## src/rtl/ccsds123_pkg.sv

```systemverilog
// Shared types and elaboration helpers for the CCSDS-123 output byte serializer.
package ccsds123_pkg;

    // Serializer word-holding state: nothing to send, or a word is being shifted out.
    typedef enum logic [0:0] {
        ST_EMPTY  = 1'b0,
        ST_LOADED = 1'b1
    } ser_state_t;

    // Ceiling log2 for sizing pointers and counters at elaboration time.
    function automatic int log2_ceil(input int value);
        int result;
        result = 0;
        for (int i = 0; i < 31; i++) begin
            if ((1 << i) < value) begin
                result = i + 1;
            end
        end
        return result;
    endfunction

    // Number of bytes in one compressor output word.
    function automatic int bytes_per_word(input int bus_width);
        return bus_width / 8;
    endfunction

    // Width of the byte index that walks a word from MSB to LSB.
    function automatic int idx_width(input int bus_width);
        return log2_ceil(bus_width / 8);
    endfunction

endpackage

```

## src/rtl/ccsds123_sync_fifo.sv

```systemverilog
// Single-clock word FIFO with a registered read port.
// rd_data updates only on a successful read, so it doubles as the holding
// register for the word currently being serialized downstream.
module ccsds123_sync_fifo
    import ccsds123_pkg::*;
#(
    parameter int WIDTH = 65,
    parameter int DEPTH = 16
) (
    input  logic                        clk,
    input  logic                        rst,
    input  logic                        wr_en,
    input  logic [WIDTH-1:0]            wr_data,
    input  logic                        rd_en,
    output logic [WIDTH-1:0]            rd_data,
    output logic                        full,
    output logic                        empty,
    output logic [log2_ceil(DEPTH):0]   level
);

    localparam int ADDR_W = log2_ceil(DEPTH);
    localparam logic [ADDR_W:0] DEPTH_L = (ADDR_W + 1)'(DEPTH);

    // Pointers carry one extra bit so that full and empty are distinguishable.
    logic [ADDR_W:0]  wr_ptr_reg;
    logic [ADDR_W:0]  rd_ptr_reg;
    logic [WIDTH-1:0] mem [DEPTH];
    logic [WIDTH-1:0] rd_data_reg;
    logic             do_wr;
    logic             do_rd;

    assign level   = wr_ptr_reg - rd_ptr_reg;
    assign full    = (level == DEPTH_L);
    assign empty   = (wr_ptr_reg == rd_ptr_reg);
    assign rd_data = rd_data_reg;

    // A write into a full FIFO is still legal when a read frees a slot on the same edge.
    assign do_rd = rd_en && !empty;
    assign do_wr = wr_en && (!full || do_rd);

    // Storage array: written only, never reset, so it maps onto block RAM.
    always_ff @(posedge clk) begin
        if (do_wr) begin
            mem[wr_ptr_reg[ADDR_W-1:0]] <= wr_data;
        end
    end

    // Registered read port; cleared on reset so the output byte reads as zero.
    always_ff @(posedge clk) begin
        if (rst) begin
            rd_data_reg <= '0;
        end else if (do_rd) begin
            rd_data_reg <= mem[rd_ptr_reg[ADDR_W-1:0]];
        end
    end

    // Read and write pointers, wrapping naturally modulo twice the depth.
    always_ff @(posedge clk) begin
        if (rst) begin
            wr_ptr_reg <= '0;
            rd_ptr_reg <= '0;
        end else begin
            if (do_wr) begin
                wr_ptr_reg <= wr_ptr_reg + (ADDR_W + 1)'(1);
            end
            if (do_rd) begin
                rd_ptr_reg <= rd_ptr_reg + (ADDR_W + 1)'(1);
            end
        end
    end

endmodule

```

## src/rtl/ccsds123_byte_serializer.sv

```systemverilog
// Buffers compressor output words (no backpressure upstream) and emits each
// word MSB-first as an 8-bit AXI4-Stream, flagging the last byte of an image.
module ccsds123_byte_serializer
    import ccsds123_pkg::*;
#(
    parameter int BUS_WIDTH  = 64,
    parameter int FIFO_DEPTH = 16
) (
    input  logic                          clk,
    input  logic                          rst,
    input  logic [BUS_WIDTH-1:0]          in_data,
    input  logic                          in_valid,
    input  logic                          in_last,
    output logic [7:0]                    m_axis_tdata,
    output logic                          m_axis_tvalid,
    input  logic                          m_axis_tready,
    output logic                          m_axis_tlast,
    output logic                          overflow,
    output logic [$clog2(FIFO_DEPTH):0]   fifo_level
);

    localparam int BYTES = bytes_per_word(BUS_WIDTH);
    localparam int IDX_W = idx_width(BUS_WIDTH);
    localparam logic [IDX_W-1:0] IDX_MAX = IDX_W'(BYTES - 1);

    ser_state_t       state_reg;
    ser_state_t       state_next;
    logic [IDX_W-1:0] idx_reg;
    logic [IDX_W-1:0] idx_next;
    logic             overflow_reg;

    logic             pop;
    logic             push;
    logic             loaded;
    logic             byte_accept;
    logic [BUS_WIDTH:0] word;
    logic             fifo_full;
    logic             fifo_empty;
    logic [7:0]       byte_lane [BYTES];

    // The FIFO read register holds the word being serialized: {last, data}.
    ccsds123_sync_fifo #(
        .WIDTH (BUS_WIDTH + 1),
        .DEPTH (FIFO_DEPTH)
    ) u_fifo (
        .clk     (clk),
        .rst     (rst),
        .wr_en   (push),
        .wr_data ({in_last, in_data}),
        .rd_en   (pop),
        .rd_data (word),
        .full    (fifo_full),
        .empty   (fifo_empty),
        .level   (fifo_level)
    );

    // Split the held word into byte lanes; lane 0 is the least significant byte.
    for (genvar gi = 0; gi < BYTES; gi++) begin : g_lane
        assign byte_lane[gi] = word[gi*8 +: 8];
    end

    assign loaded        = (state_reg == ST_LOADED);
    assign byte_accept   = loaded && m_axis_tready;
    assign m_axis_tvalid = loaded;
    assign m_axis_tdata  = byte_lane[idx_reg];
    assign m_axis_tlast  = loaded && (idx_reg == '0) && word[BUS_WIDTH];
    assign overflow      = overflow_reg;

    // A word is kept if there is room, or if this edge pops and frees a slot.
    assign push = in_valid && (!fifo_full || pop);

    // Next state, byte index and pop request for the word holding register.
    always_comb begin
        state_next = state_reg;
        idx_next   = idx_reg;
        pop        = 1'b0;
        case (state_reg)
            ST_EMPTY: begin
                if (!fifo_empty) begin
                    pop        = 1'b1;
                    idx_next   = IDX_MAX;
                    state_next = ST_LOADED;
                end
            end
            ST_LOADED: begin
                if (byte_accept) begin
                    if (idx_reg != '0) begin
                        idx_next = idx_reg - IDX_W'(1);
                    end else if (!fifo_empty) begin
                        // Chain straight into the next word: no bubble between words.
                        pop      = 1'b1;
                        idx_next = IDX_MAX;
                    end else begin
                        state_next = ST_EMPTY;
                    end
                end
            end
            default: begin
                state_next = ST_EMPTY;
            end
        endcase
    end

    // State and byte index registers.
    always_ff @(posedge clk) begin
        if (rst) begin
            state_reg <= ST_EMPTY;
            idx_reg   <= IDX_MAX;
        end else begin
            state_reg <= state_next;
            idx_reg   <= idx_next;
        end
    end

    // Sticky overflow: set whenever an incoming word had to be dropped.
    always_ff @(posedge clk) begin
        if (rst) begin
            overflow_reg <= 1'b0;
        end else if (in_valid && !push) begin
            overflow_reg <= 1'b1;
        end
    end

endmodule

```

## config.mk

```make
export PLATFORM = asap7
export DESIGN_NAME = ccsds123_byte_serializer
export DESIGN_NICKNAME = d
export VERILOG_FILES = /design/src/rtl/ccsds123_pkg.sv /design/src/rtl/ccsds123_sync_fifo.sv /design/src/rtl/ccsds123_byte_serializer.sv
export SDC_FILE = /design/constraint.sdc
export NUM_CORES = 1
export LEC_CHECK = 0
export BUFFER_PORTS_ARGS = -buffer_cell BUFx2_ASAP7_75t_R
export CAP_MARGIN = 20
export CORE_UTILIZATION = 25
export CORNER = BC
export DETAILED_ROUTE_END_ITERATION = 10
export HOLD_SLACK_MARGIN = 3.0
export SYNTH_ARGS = -nofsm -noshare
export SYNTH_HDL_FRONTEND = slang
export SYNTH_SLANG_ARGS = --single-unit
```

## constraint.sdc

```tcl
# times in ps, capacitances in fF
create_clock -name clk -period 448 [get_ports clk]
set_input_delay 67.2 -clock clk [delete_from_list [all_inputs] [get_ports clk]]
set_output_delay 67.2 -clock clk [all_outputs]
set_load 5 [all_outputs]
```

* After elaboration in Yosys (flattened, before gate mapping)
Memories as Yosys holds them, arrays and structs flattened. A register that Yosys moved wholly into a read port is not among the register bits. Index checks and enable logic that the tools add are counted.
Word-level totals: RAM bits 1040, output and inout bits 16, memories 1, word-level logic and storage cells 46, input bits 69, bits in registers 15
Operators by class: reduce and logical (&&, ||, !) cells 14, eq/ne operators 3, bitwise operators 2, magnitude comparators 1, mux-type cells 16, add/sub/neg operators 4
Memory list:
- u_fifo.mem | words 16, width 65, read ports 1, clocked after memory_dff 1, write ports 1, RTL line ccsds123_sync_fifo.sv:27 | logic [WIDTH-1:0] mem [DEPTH];
Operators by type and width (number):
- 8-bit binary-select mux with 3-bit select | 1
- 8-bit 2-to-1 mux | 2
- 5-bit by 1-bit adder with 5-bit output (second input constant) | 2
- 3-bit 2-to-1 mux | 3
- 1-bit logical AND | 7
- 1-bit 2-to-1 mux | 7
- 3-bit case mux with 2 select lines | 1
- 5-bit == test | 1
- 5-bit == test (second input constant) | 1
- 5-bit subtractor | 1
- 4-bit greater-or-equal comparator (second input constant) | 1
- 3-bit inverter with 4-bit output | 1
- 1-bit case mux with 2 select lines | 2
- 1-bit zero test | 3
- 3-bit zero test | 1
- 3-bit nonzero test | 1
- 3-bit by 1-bit subtractor with 3-bit output (second input constant) | 1
- 1-bit logical OR | 2
- 2-bit by 1-bit inequality test with 1-bit output (second input constant) | 1
- 1-bit inverter | 1

* Logic depth before layout (Yosys ltp)
Gate-level depths: netlist (run 1).
depth after elaboration 10, depth in mapped cells 15, gate-level depth less buffers 9

* By module
From an unflattened synthesis (run 1), not the netlist that was laid out.
Unflattened totals: cell total of the unflattened synthesis 6359, area total of the unflattened synthesis 791.898 um2
By module, submodules not included:
- ccsds123_sync_fifo | seq. area each 325.134 um2, area an instance 777.172 um2, cells each 6221, instances 1
- ccsds123_byte_serializer | seq. area each 1.458 um2, area an instance 14.726 um2, cells each 138, instances 1

* Worst setup path after synthesis (run 1)
No wires, ideal clock.
kind register to register, from register u_fifo.rd_ptr_reg[0], to memory u_fifo.mem[2][34], arrival time 332.4 ps, setup time 15.2 ps, slack 100.4 ps, clock period less this slack 347.6 ps, required time 432.8 ps, stages on the path, launching flop included 16, cell sequence DFFHQNx1 > BUFx6f > INVx1 > BUFx2 > BUFx2 > AND2x2 > FAx1 > NOR2x1 > AO221x1 > AO21x1 > BUFx3 > AO21x1 > BUFx3 > BUFx6f > NOR2x1 > AO21x1
Between the ends: word-level cells in the longest chain between the ends 10, elaborated cells on any way between the ends 16, those cells by class add/sub: 1; eq/ne: 2; mux: 6; reduce/logical: 7
RTL lines:
- start: declaration | RTL line ccsds123_sync_fifo.sv:26 | logic [ADDR_W:0] rd_ptr_reg;
- start signal: assignment | RTL line ccsds123_sync_fifo.sv:67 | rd_ptr_reg <= rd_ptr_reg + (ADDR_W + 1)'(1);
- parallel branches: the longest is 7 deep, another holds 5-bit subtractor
- 1-bit logical AND * | RTL line ccsds123_sync_fifo.sv:39 | assign do_wr = wr_en && (!full || do_rd);
- 1-bit 2-to-1 mux * | RTL line ccsds123_sync_fifo.sv:43 | if (do_wr) begin
- 1-bit 2-to-1 mux (not written as such) * | RTL line ccsds123_sync_fifo.sv:44 | mem[wr_ptr_reg[ADDR_W-1:0]] <= wr_data;
- end: declaration | RTL line ccsds123_sync_fifo.sv:27
Every way passes the cells marked *.

* Worst setup path after layout (run 1)
from register idx_reg[0], to output port m_axis_tdata[6]
Between the ends: word-level cells in the longest chain between the ends 4
RTL lines:
- start: declaration | RTL line ccsds123_byte_serializer.sv:28 | logic [IDX_W-1:0] idx_reg;
- start signal: assignment | RTL line ccsds123_byte_serializer.sv:111 | idx_reg <= idx_next;
- 3-bit inverter with 4-bit output (not written as such) | RTL line ccsds123_byte_serializer.sv:65 | assign m_axis_tdata = byte_lane[idx_reg];
- 8-bit binary-select mux with 3-bit select | RTL line ccsds123_byte_serializer.sv:65
- 8-bit 2-to-1 mux (not written as such) (2 in a row) | RTL line ccsds123_byte_serializer.sv:65
- end: declaration | RTL line ccsds123_byte_serializer.sv:14 | output logic [7:0] m_axis_tdata,
Every way passes these cells. The select of a mux whose other input is x is not followed.

==> results of run 1 <==
-- report_power, final --
group	total, uW	switching [uW]	internal [uW]
clock network	3390	1380	2010
registers	5890	619	5270
logic	4650	2430	2220
-- path summary, 6_finish.rpt --
kind	startpoint	to	cells past startpoint
min reg2reg	u_fifo.rd_data[34]$_SDFFE_PP0P_	u_fifo.rd_data[34]$_SDFFE_PP0P_	2
min	in_data[54]	u_fifo.mem[9][54]$_DFFE_PP_	2
max	idx_reg[0]$_SDFFE_PP1P_	m_axis_tdata[6]	6
max reg2reg	u_fifo.rd_ptr_reg[0]$_SDFFE_PP0P_	u_fifo.mem[15][44]$_DFFE_PP_	10
-- cell type report --
type | count | area (sq um) | area share
multi-input combinational | 3739 | 357.4 | 0.4651
sequential | 1120 | 326.6 | 0.4250
clock buffer | 90 | 30.05 | 0.03910
timing repair buffer | 189 | 19.55 | 0.02544
tap | 605 | 17.64 | 0.02295
inverter | 346 | 15.21 | 0.01979
clock inverter | 15 | 2.041 | 0.002656
-- cells in the final DEF, fill, tap and decap left out, types with 3 or more instances in the layout --
master	n
OAI21x1	4
INVx2	3
NOR2x1	664
OR4x1	66
DFFHQNx1	1118
AO21x2	101
AOI21x1	74
BUFx16f	6
BUFx12	11
BUFx3	45
AND3x1	91
XOR2x2	4
BUFx4f	10
AO21x1	780
INVx3	11
BUFx24	57
BUFx2	94
AND4x1	3
AO22x1	64
NAND2x1	1064
OA21x2	336
AND2x2	22
AO33x2	128
INVx1	342
OA211x2	300
BUFx6f	55
XNOR2x2	7
OR3x1	18
-- cell families (layout without fill, tap and decap cells) --
logic type	count (synthesis)	in the layout
AO/OA/AOI/OAI	1792	1792
XOR/XNOR	12	12
adder cells (fa/ha/maj)	2	2
buffers and inverters	874	640
flip-flops	1120	1120
AND/OR/NAND/NOR	1933	1933
-- metrics by stage --
step	utilization	cell area, sq um	hold slack, ps
floorplan	-	741.9	41.86
global placement	0.2491	735.9	42.94
detailed placement	0.2492	736.1	43.02
CTS	0.2601	768.2	5.563
global route	0.2602	768.6	12.32
finish	0.2602	768.6	18.68
-- metal layers --
layer	GRT usage	wire length [microns]
M7	0	0
M6	0	0
M5	0.01336	534
M4	0.01204	1500
M3	0.1276	8287
M2	0.1614	7527
-- worst max-delay path: stages (launching register included) --
cell and delay [ps]:
DFFHQNx1 40, BUFx3 48, INVx1 50, OA211x2 48, AO21x1 24, OA21x2 25, BUFx2 21
-- synthesized netlist by cell type (18+ instances only) --
library cell  number
AND2x2            22
AND3x1            91
AO21x1           790
AO21x2            91
AO22x1            64
AO33x2           128
AOI21x1           74
BUFx2            391
BUFx3             91
BUFx6f            26
DFFHQNx1        1120
INVx1            344
NAND2x1         1065
NOR2x1           665
OA211x2          300
OA21x2           336
OR3x1             18
OR4x1             66
-- repair_timing --
| item | in CTS | in global routing |
|---|---|---|
| hold endpoints to repair | 3 | 0 |
| hold buffers | 1 | 0 |
| endpoints found under the setup margin | 0 | 0 |
| resized for setup | 0 | 0 |
==> results.ini, run 1 <==
[power]
p_total_uw=13940
ir_worst_vdd_mv=11.33
leakage_uw=0.5188
power.density_nw_per_um2=18140

[finish]
num_antenna_cells=0
fillerInstances=12140
largest_reg_flops=1040
fin_cells=6104
drive_gt1_frac=0.2186
area_growth_pct=3.586
nNetsFinal=5523

[floorplanning]
die-height_microns=56.48
die_w_microns=56.48
row_count=201
dieArea_sq_um=3190
pin_count=85
initial_utilization=0.2512
core_area_sq_um=2954

[clock_network]
clkSinkCount=1120
cts_tree=built
cts.clk_slew.worst_paths_ps=17
htreeDepth=2
root_buffer=BUFx16f
cts_post_setup_buffers_inserted=0
cts_made_buffers=56
clkLatencyLatePin_ps=79
clockBufferDepth=3

[synth]
synthFlopType=DFFHQNx1
synth-simple-area-share=0.2293
synthArstFlopShare=0
syn_avg_cell_area_sq_um=0.1294
synth_compound_area_frac=0.2489
yosysSeqAreaShare=0.4402
synthAdderAreaFrac=0.0005502
syn_nets=5804
synth_comb_area_leader=compound AO/OA/AOI/OAI gates
synth_top_area_frac=0.4402
ys_top_cells_by_area=DFFHQNx1, NAND2x1, AO21x1, NOR2x1, OA211x2
synth_warnings=1
synthesis.area_sq_um=741.9
synth_top_area_cell=DFFHQNx1
synth_cell_types=33
synth_seq_cells=1120
synthXorXnorAreaFrac=0.002614
syn-instance-count=5733

[route]
firstDrtPassIters=4
ant_nets=0
drt_iter0_markers=1243
viasPerCell=8.042
wl_per_cell_microns=2.924
wirelength_microns=17850
num_vias=49090
drc=0

[timing]
hold_violations=0
fin_skew_ps=11.66
max_freq_mhz=2417
rsz0062_at_grt=false
slew_viol_final=62
maxSlewHeadroom=-0.1918
tightest_slew_ps=381.4
period_share=0.9236
layout_setup_ws_ps=34.24
fin_setup_tns_ps=0
setup_violations=0
finalCriticalPeriod_ps=413.8

[job]
maxCapViolCount=0

[placement]
routabilityCongestion=0.5426
portBuffers=84
dp_cells=5997
post-dp-hpwl_microns=10470
dpl_worst_slack_ps=57.53

[setup_path]
r2r_slack_ps=49
cp_max_fo=44
crit_type=reg -> out
startpoint_type=flip-flop
required_ps=381
crit_arrival_ps=347
endpoint_kind=output pin

[global_route]
grt-ovfl-total=0
grt_max_degree=105
grt_use_total=0.06456
grt_pass1_wl_microns=26070
grt_pass1_vias=43050

[run_status]
status=complete, but fails checks
violations=max-slew violations

[worst_hold_path]
hold_class=in -> reg

Power figures use the tool's default switching activity.
==> run 2, diff against run 1 <==
--- a/config.mk
+++ b/config.mk
@@ -7,10 +7,13 @@
 export LEC_CHECK = 0
 export BUFFER_PORTS_ARGS = -buffer_cell BUFx2_ASAP7_75t_R
 export CAP_MARGIN = 20
+export CELL_PAD_IN_SITES_DETAIL_PLACEMENT = 0
+export CELL_PAD_IN_SITES_GLOBAL_PLACEMENT = 2
 export CORE_UTILIZATION = 25
 export CORNER = BC
 export DETAILED_ROUTE_END_ITERATION = 10
 export HOLD_SLACK_MARGIN = 3.0
+export PLACE_DENSITY_LB_ADDON = 0.1
 export SYNTH_ARGS = -nofsm -noshare
 export SYNTH_HDL_FRONTEND = slang
 export SYNTH_SLANG_ARGS = --single-unit
==> run 2 against run 1 <==
The run now ends clean. First-iteration DRC count fell by 11%. Worst setup slack got worse by 4.6 ps. Routed wire length rose by 23%. Critical path type unchanged.
==> results.ini, run 2 (synthesis gave the netlist of run 1 again) <==
[run_status]
status=finished, final reports clean

[route]
wl_per_cell_microns=3.540
viasPerCell=7.902
drc=0
num_vias=49160
wirelength_microns=22020
ant_nets=0
firstDrtPassIters=5
drt_iter0_markers=1101

[setup_path]
slowest_stage=INVx1
startpoint_type=flip-flop
crit_arrival_ps=351
cpPeakStageDelay_ps=51
crit_type=reg -> out
required_ps=381
endpoint_kind=output pin
cp_max_fo=45
crit_chain=BUFx3 > INVx1 > OA211x2 > OR3x1 > OA21x2 > BUFx2
cp_num_buf_inv=3
crit_family=buffers and inverters

[placement]
portBuffers=84
routabilityCongestion=0.5328
post-dp-hpwl_microns=13180
dp_cells=6039

[finish]
drive_gt1_frac=0.2350
final_common_cell=DFFHQNx1
fillerInstances=13080
largest_reg_flops=1040
final_cell_mix=DFFHQNx1, NAND2x1, AO21x1
num_antenna_cells=0
area_growth_pct=5.616
nNetsFinal=5635
fin_cells=6221
register_area_sq_um=326.6
multi_input_area_sq_um=357.7

[power]
ir_worst_vdd_mv=8.890
power.density_nw_per_um2=18690
leakage_uw=0.5335

[clock_network]
htreeDepth=3
clkLatencyLatePin_ps=83
cts.clk_slew.worst_paths_ps=21
clockBufferDepth=3
cts_tree=built
root_buffer=BUFx16f
cts_post_setup_buffers_inserted=0
cts_made_buffers=68
clkSinkCount=1120

[floorplanning]
dieArea_sq_um=3190
die-height_microns=56.48
pin_count=85
die_w_microns=56.48
core_area_sq_um=2954
row_count=201
initial_utilization=0.2512

[global_route]
grt_pass1_wl_microns=30640
grt_pass1_vias=43720
grt_max_degree=94
grt-ovfl-total=0
grt_use_total=0.08011

[timing]
fin_skew_ps=10.43
tightest_slew_ps=274.4
maxSlewHeadroom=0.1425
setup_violations=0
slew_viol_final=0
rsz0062_at_grt=false
finalCriticalPeriod_ps=418.4
period_share=0.9339
fin_setup_tns_ps=0
max_freq_mhz=2390
hold_violations=0

[job]
maxCapViolCount=0

[worst_hold_path]
hold_class=in -> reg

-- run 2: changes by cell type in the layout (fill, tap and decap cells not counted), sizes merged --
| cell | previous run | this run |
|---|---|---|
| BUF | 279 | 401 |
| INV | 358 | 353 |
-- run 2: layout make-up --
type	instances	area share
Multi-Input combinational cell	3739	0.4565
Sequential cell	1120	0.4168
Clock buffer	112	0.04804
Timing Repair Buffer	289	0.03442
Tap cell	605	0.02251
Inverter	346	0.01941
Clock inverter	10	0.002289
-- run 2: report_power, final --
part           leakage, uW  total [uW]  switching [uW]  internal (uW)
clock               0.0393        4020            1520           2500
sequential           0.154        5900             618           5280
combinational        0.340        4730            2510           2220
-- run 2: timing repair --
action | in CTS | in global routing
hold buffers | 60 | 0
gates resized for setup | 0 | 0
hold endpoints to repair | 552 | 0
-- run 2: metrics by stage --
| step | area, sq um | total power (uW) | hold slack, ps | util | setup slack (ps) |
|---|---|---|---|---|---|
| final | 783.6 | 14650 | 23.30 | 0.2653 | 29.63 |
| after global routing | 783.6 | 15160 | 12.25 | 0.2653 | 10.20 |
| after CTS | 783.6 | 14800 | 3.011 | 0.2653 | 5.502 |
| after detailed placement | 739.8 | 10800 | 44.20 | 0.2504 | 45.87 |
| after global placement | 739.8 | 10810 | 44.17 | 0.2504 | 48.95 |
| after floorplan | 741.9 | 10110 | 41.86 | - | 100.4 |
-- run 2: per-layer routing --
layer  global-route usage  vias up  wire (microns)  part of all wire
M4               0.009008      178             648             0.029
M1                      -    18830               -                 -
M6                      0        0               0                 0
M5                0.01119        0             376             0.017
M2                 0.1986    28900           10170              0.46
M7                      0        -               0                 0
M3                 0.1684     1257           10830              0.49
-- run 2: final timing paths --
path	start	end	slack, ps	cells past startpoint
max	idx_reg[1]$_SDFFE_PP1P_	m_axis_tdata[6]	30	6
min	in_data[26]	u_fifo.mem[3][26]$_DFFE_PP_	23	2
max reg2reg	u_fifo.rd_ptr_reg[0]$_SDFFE_PP0P_	u_fifo.mem[7][59]$_DFFE_PP_	36	10
min reg2reg	u_fifo.rd_data[34]$_SDFFE_PP0P_	u_fifo.rd_data[34]$_SDFFE_PP0P_	45	2
==> run 3, diff against run 2 <==
--- a/config.mk
+++ b/config.mk
@@ -11,6 +11,7 @@
 export CELL_PAD_IN_SITES_GLOBAL_PLACEMENT = 2
 export CORE_UTILIZATION = 25
 export CORNER = BC
+export CTS_BUF_LIST = BUFx4_ASAP7_75t_R
 export DETAILED_ROUTE_END_ITERATION = 10
 export HOLD_SLACK_MARGIN = 3.0
 export PLACE_DENSITY_LB_ADDON = 0.1
==> run 3 against run 2 <==
Clock power shrank 16%. Worst setup slack better by 0.47 ps. Sequential power about the same. Routed wire length increased by 2.4%. Clock-buffer cell count increased by 226. Combinational power up 1%. Highest routed layer unchanged. Via count grew 4.2%. Non-clock buffer count increased by 213. Largest cell class unchanged. Register-to-register slack improved by 19 ps. Sequential share of layout area fell by 0.71 points. Power fell by 4.0%. Clock skew is 2.6 ps lower.
==> results.ini, run 3 (synthesis gave the netlist of run 1 again) <==
[run_status]
status=finished, final reports clean

[finish]
area_growth_pct=7.458
utilization=0.2699
num_antenna_cells=0
largest_reg_flops=1040
nNetsFinal=5994
final_cell_mix=DFFHQNx1, NAND2x1, AO21x1
fillerInstances=13550
drive_gt1_frac=0.2954
final_common_cell=DFFHQNx1

[setup_path]
endpoint_kind=output pin
reg2reg_to=u_fifo.mem[14][60]$_DFFE_PP_
crit_arrival_ps=351
r2r-start=u_fifo.wr_ptr_reg[0]$_SDFFE_PP0P_
startpoint_type=flip-flop
crit_end=fifo_level[4]
rr_worst_depth=11
r2r_slack_ps=56
cp_max_fo=16
crit_type=reg -> out
crit_start=u_fifo.rd_ptr_reg[0]$_SDFFE_PP0P_
required_ps=381

[route]
wl_m2_microns=10180
wirelength_microns=22560
num_vias=51220
firstDrtPassIters=5
drt_iter0_markers=942
route.m3.wl_microns=10980
drc=0
wl_per_cell_microns=3.368
ant_nets=0
m4_length_microns=897
viasPerCell=7.647

[timing]
max_freq_mhz=2393
fin_setup_tns_ps=0
rsz0062_at_grt=false
hold_violations=0
setup_violations=0
period_share=0.9328
fin_skew_ps=7.856
finalCriticalPeriod_ps=417.9
slew_viol_final=0
whs_ps=24.01
maxSlewHeadroom=0.1194
tightest_slew_ps=281.8

[floorplanning]
core_area_sq_um=2954
initial_utilization=0.2512
row_count=201
dieArea_sq_um=3190
die_w_microns=56.48
pin_count=85
die-height_microns=56.48

[power]
power.density_nw_per_um2=17630
p_clk_frac=0.239
p_comb_frac=0.341
p_int_uw=9354
swShare=0.3346
leakage_uw=0.5338
p_sw_uw=4703
seq_power_share=0.420
ir_worst_vdd_mv=5.785

[placement]
post-dp-hpwl_microns=13180
routabilityCongestion=0.5328
portBuffers=84

[clock_network]
cts_tree=built
clkSinkCount=1120
clockBufferDepth=4
root_buffer=BUFx4
clkLatencyLatePin_ps=109
cts_made_buffers=214
htreeDepth=4
cts.clk_slew.worst_paths_ps=13

[worst_hold_path]
hold_class=in -> reg

[global_route]
grt_use_total=0.08226
grt_max_degree=94
grt_pass1_wl_microns=31560
grt-ovfl-total=0
grt_pass1_vias=46270

[job]
maxCapViolCount=0

==> run 3: cell count changes in the layout (fill, tap and decap cells not counted), moves of 2 or more <==
cell	change
INVx8	-2
BUFx24	-72
INVx4	+4
CKINVDCx12	-2
BUFx4f	-17
BUFx12	-14
INVx1	-2
BUFx4	+339
BUFx2	+204
INVx2	+42
==> run 3: cell type report <==
type | instances | area (sq um) | share of cell area
Multi-Input combinational cell | 3739 | 357.7 | 0.4487
Sequential cell | 1120 | 326.7 | 0.4097
Timing Repair Buffer | 502 | 42.53 | 0.05334
Clock buffer | 338 | 34.50 | 0.04327
Tap cell | 605 | 17.64 | 0.02213
Inverter | 346 | 15.24 | 0.01911
Clock inverter | 48 | 3.003 | 0.003767
==> run 3: worst min-delay path by stage <==
stage                               startpoint                              end  depth (start not counted)
2_1_floorplan  u_fifo.rd_data[34]$_SDFFE_PP0P_  u_fifo.rd_data[34]$_SDFFE_PP0P_                          2
3_3_place_gp   u_fifo.rd_data[34]$_SDFFE_PP0P_  u_fifo.rd_data[34]$_SDFFE_PP0P_                          2
3_5_place_dp   u_fifo.rd_data[34]$_SDFFE_PP0P_  u_fifo.rd_data[34]$_SDFFE_PP0P_                          2
4_1_cts                            in_data[32]      u_fifo.mem[8][32]$_DFFE_PP_                          5
5_1_grt                            in_data[61]     u_fifo.mem[14][61]$_DFFE_PP_                          4
6_report                           in_data[61]     u_fifo.mem[14][61]$_DFFE_PP_                          4
==> run 3: metal layers <==
metal,global-route usage,vias up,part of all wire
M5,0.01490,0,0.022
M3,0.1708,1423,0.49
M6,0,0,0
M7,0,-,0
M4,0.01322,402,0.040
M1,-,19670,-
M2,0.1996,29730,0.45
==> run 3: power groups by stage <==
stage / logic, uW / registers (uW) / clock network [uW]
floorplan: 4130 / 5980 / 0
global placement: 4770 / 6040 / 0
detailed placement: 4770 / 6040 / 0
CTS: 4860 / 5900 / 3450
global route: 5080 / 5950 / 3610
finish: 4800 / 5900 / 3360
==> run 3: worst max-delay path, cell delays in order, from the launching register on <==
cell	delay (ps)
DFFHQNx3	52
INVx3	12
AND2x2	18
FAx1	26
NAND2x1	20
AOI221x1	15
BUFx3	27
OR2x2	24
NAND2x1	19
BUFx2	25
==> run 3: metrics by stage <==
stage | setup slack [ps] | total power (uW) | instance area, sq um | std cells
6_report | 30.09 | 14060 | 797.3 | 6698
2_1_floorplan | 100.4 | 10110 | 741.9 | 5733
3_5_place_dp | 45.87 | 10800 | 739.8 | 6039
4_1_cts | 4.226 | 14220 | 797.3 | 6698
3_3_place_gp | 48.95 | 10810 | 739.8 | 6039
5_1_grt | 0.3322 | 14640 | 797.3 | 6698
==> run 3: what timing repair did <==
action / 4_1_cts / 5_1_grt
endpoints found under the hold margin: 1055 / 0
endpoints found under the setup margin: 9 / 3
setup buffers: 1 / 0
hold buffers: 272 / 0
gates resized for setup: 3 / 1
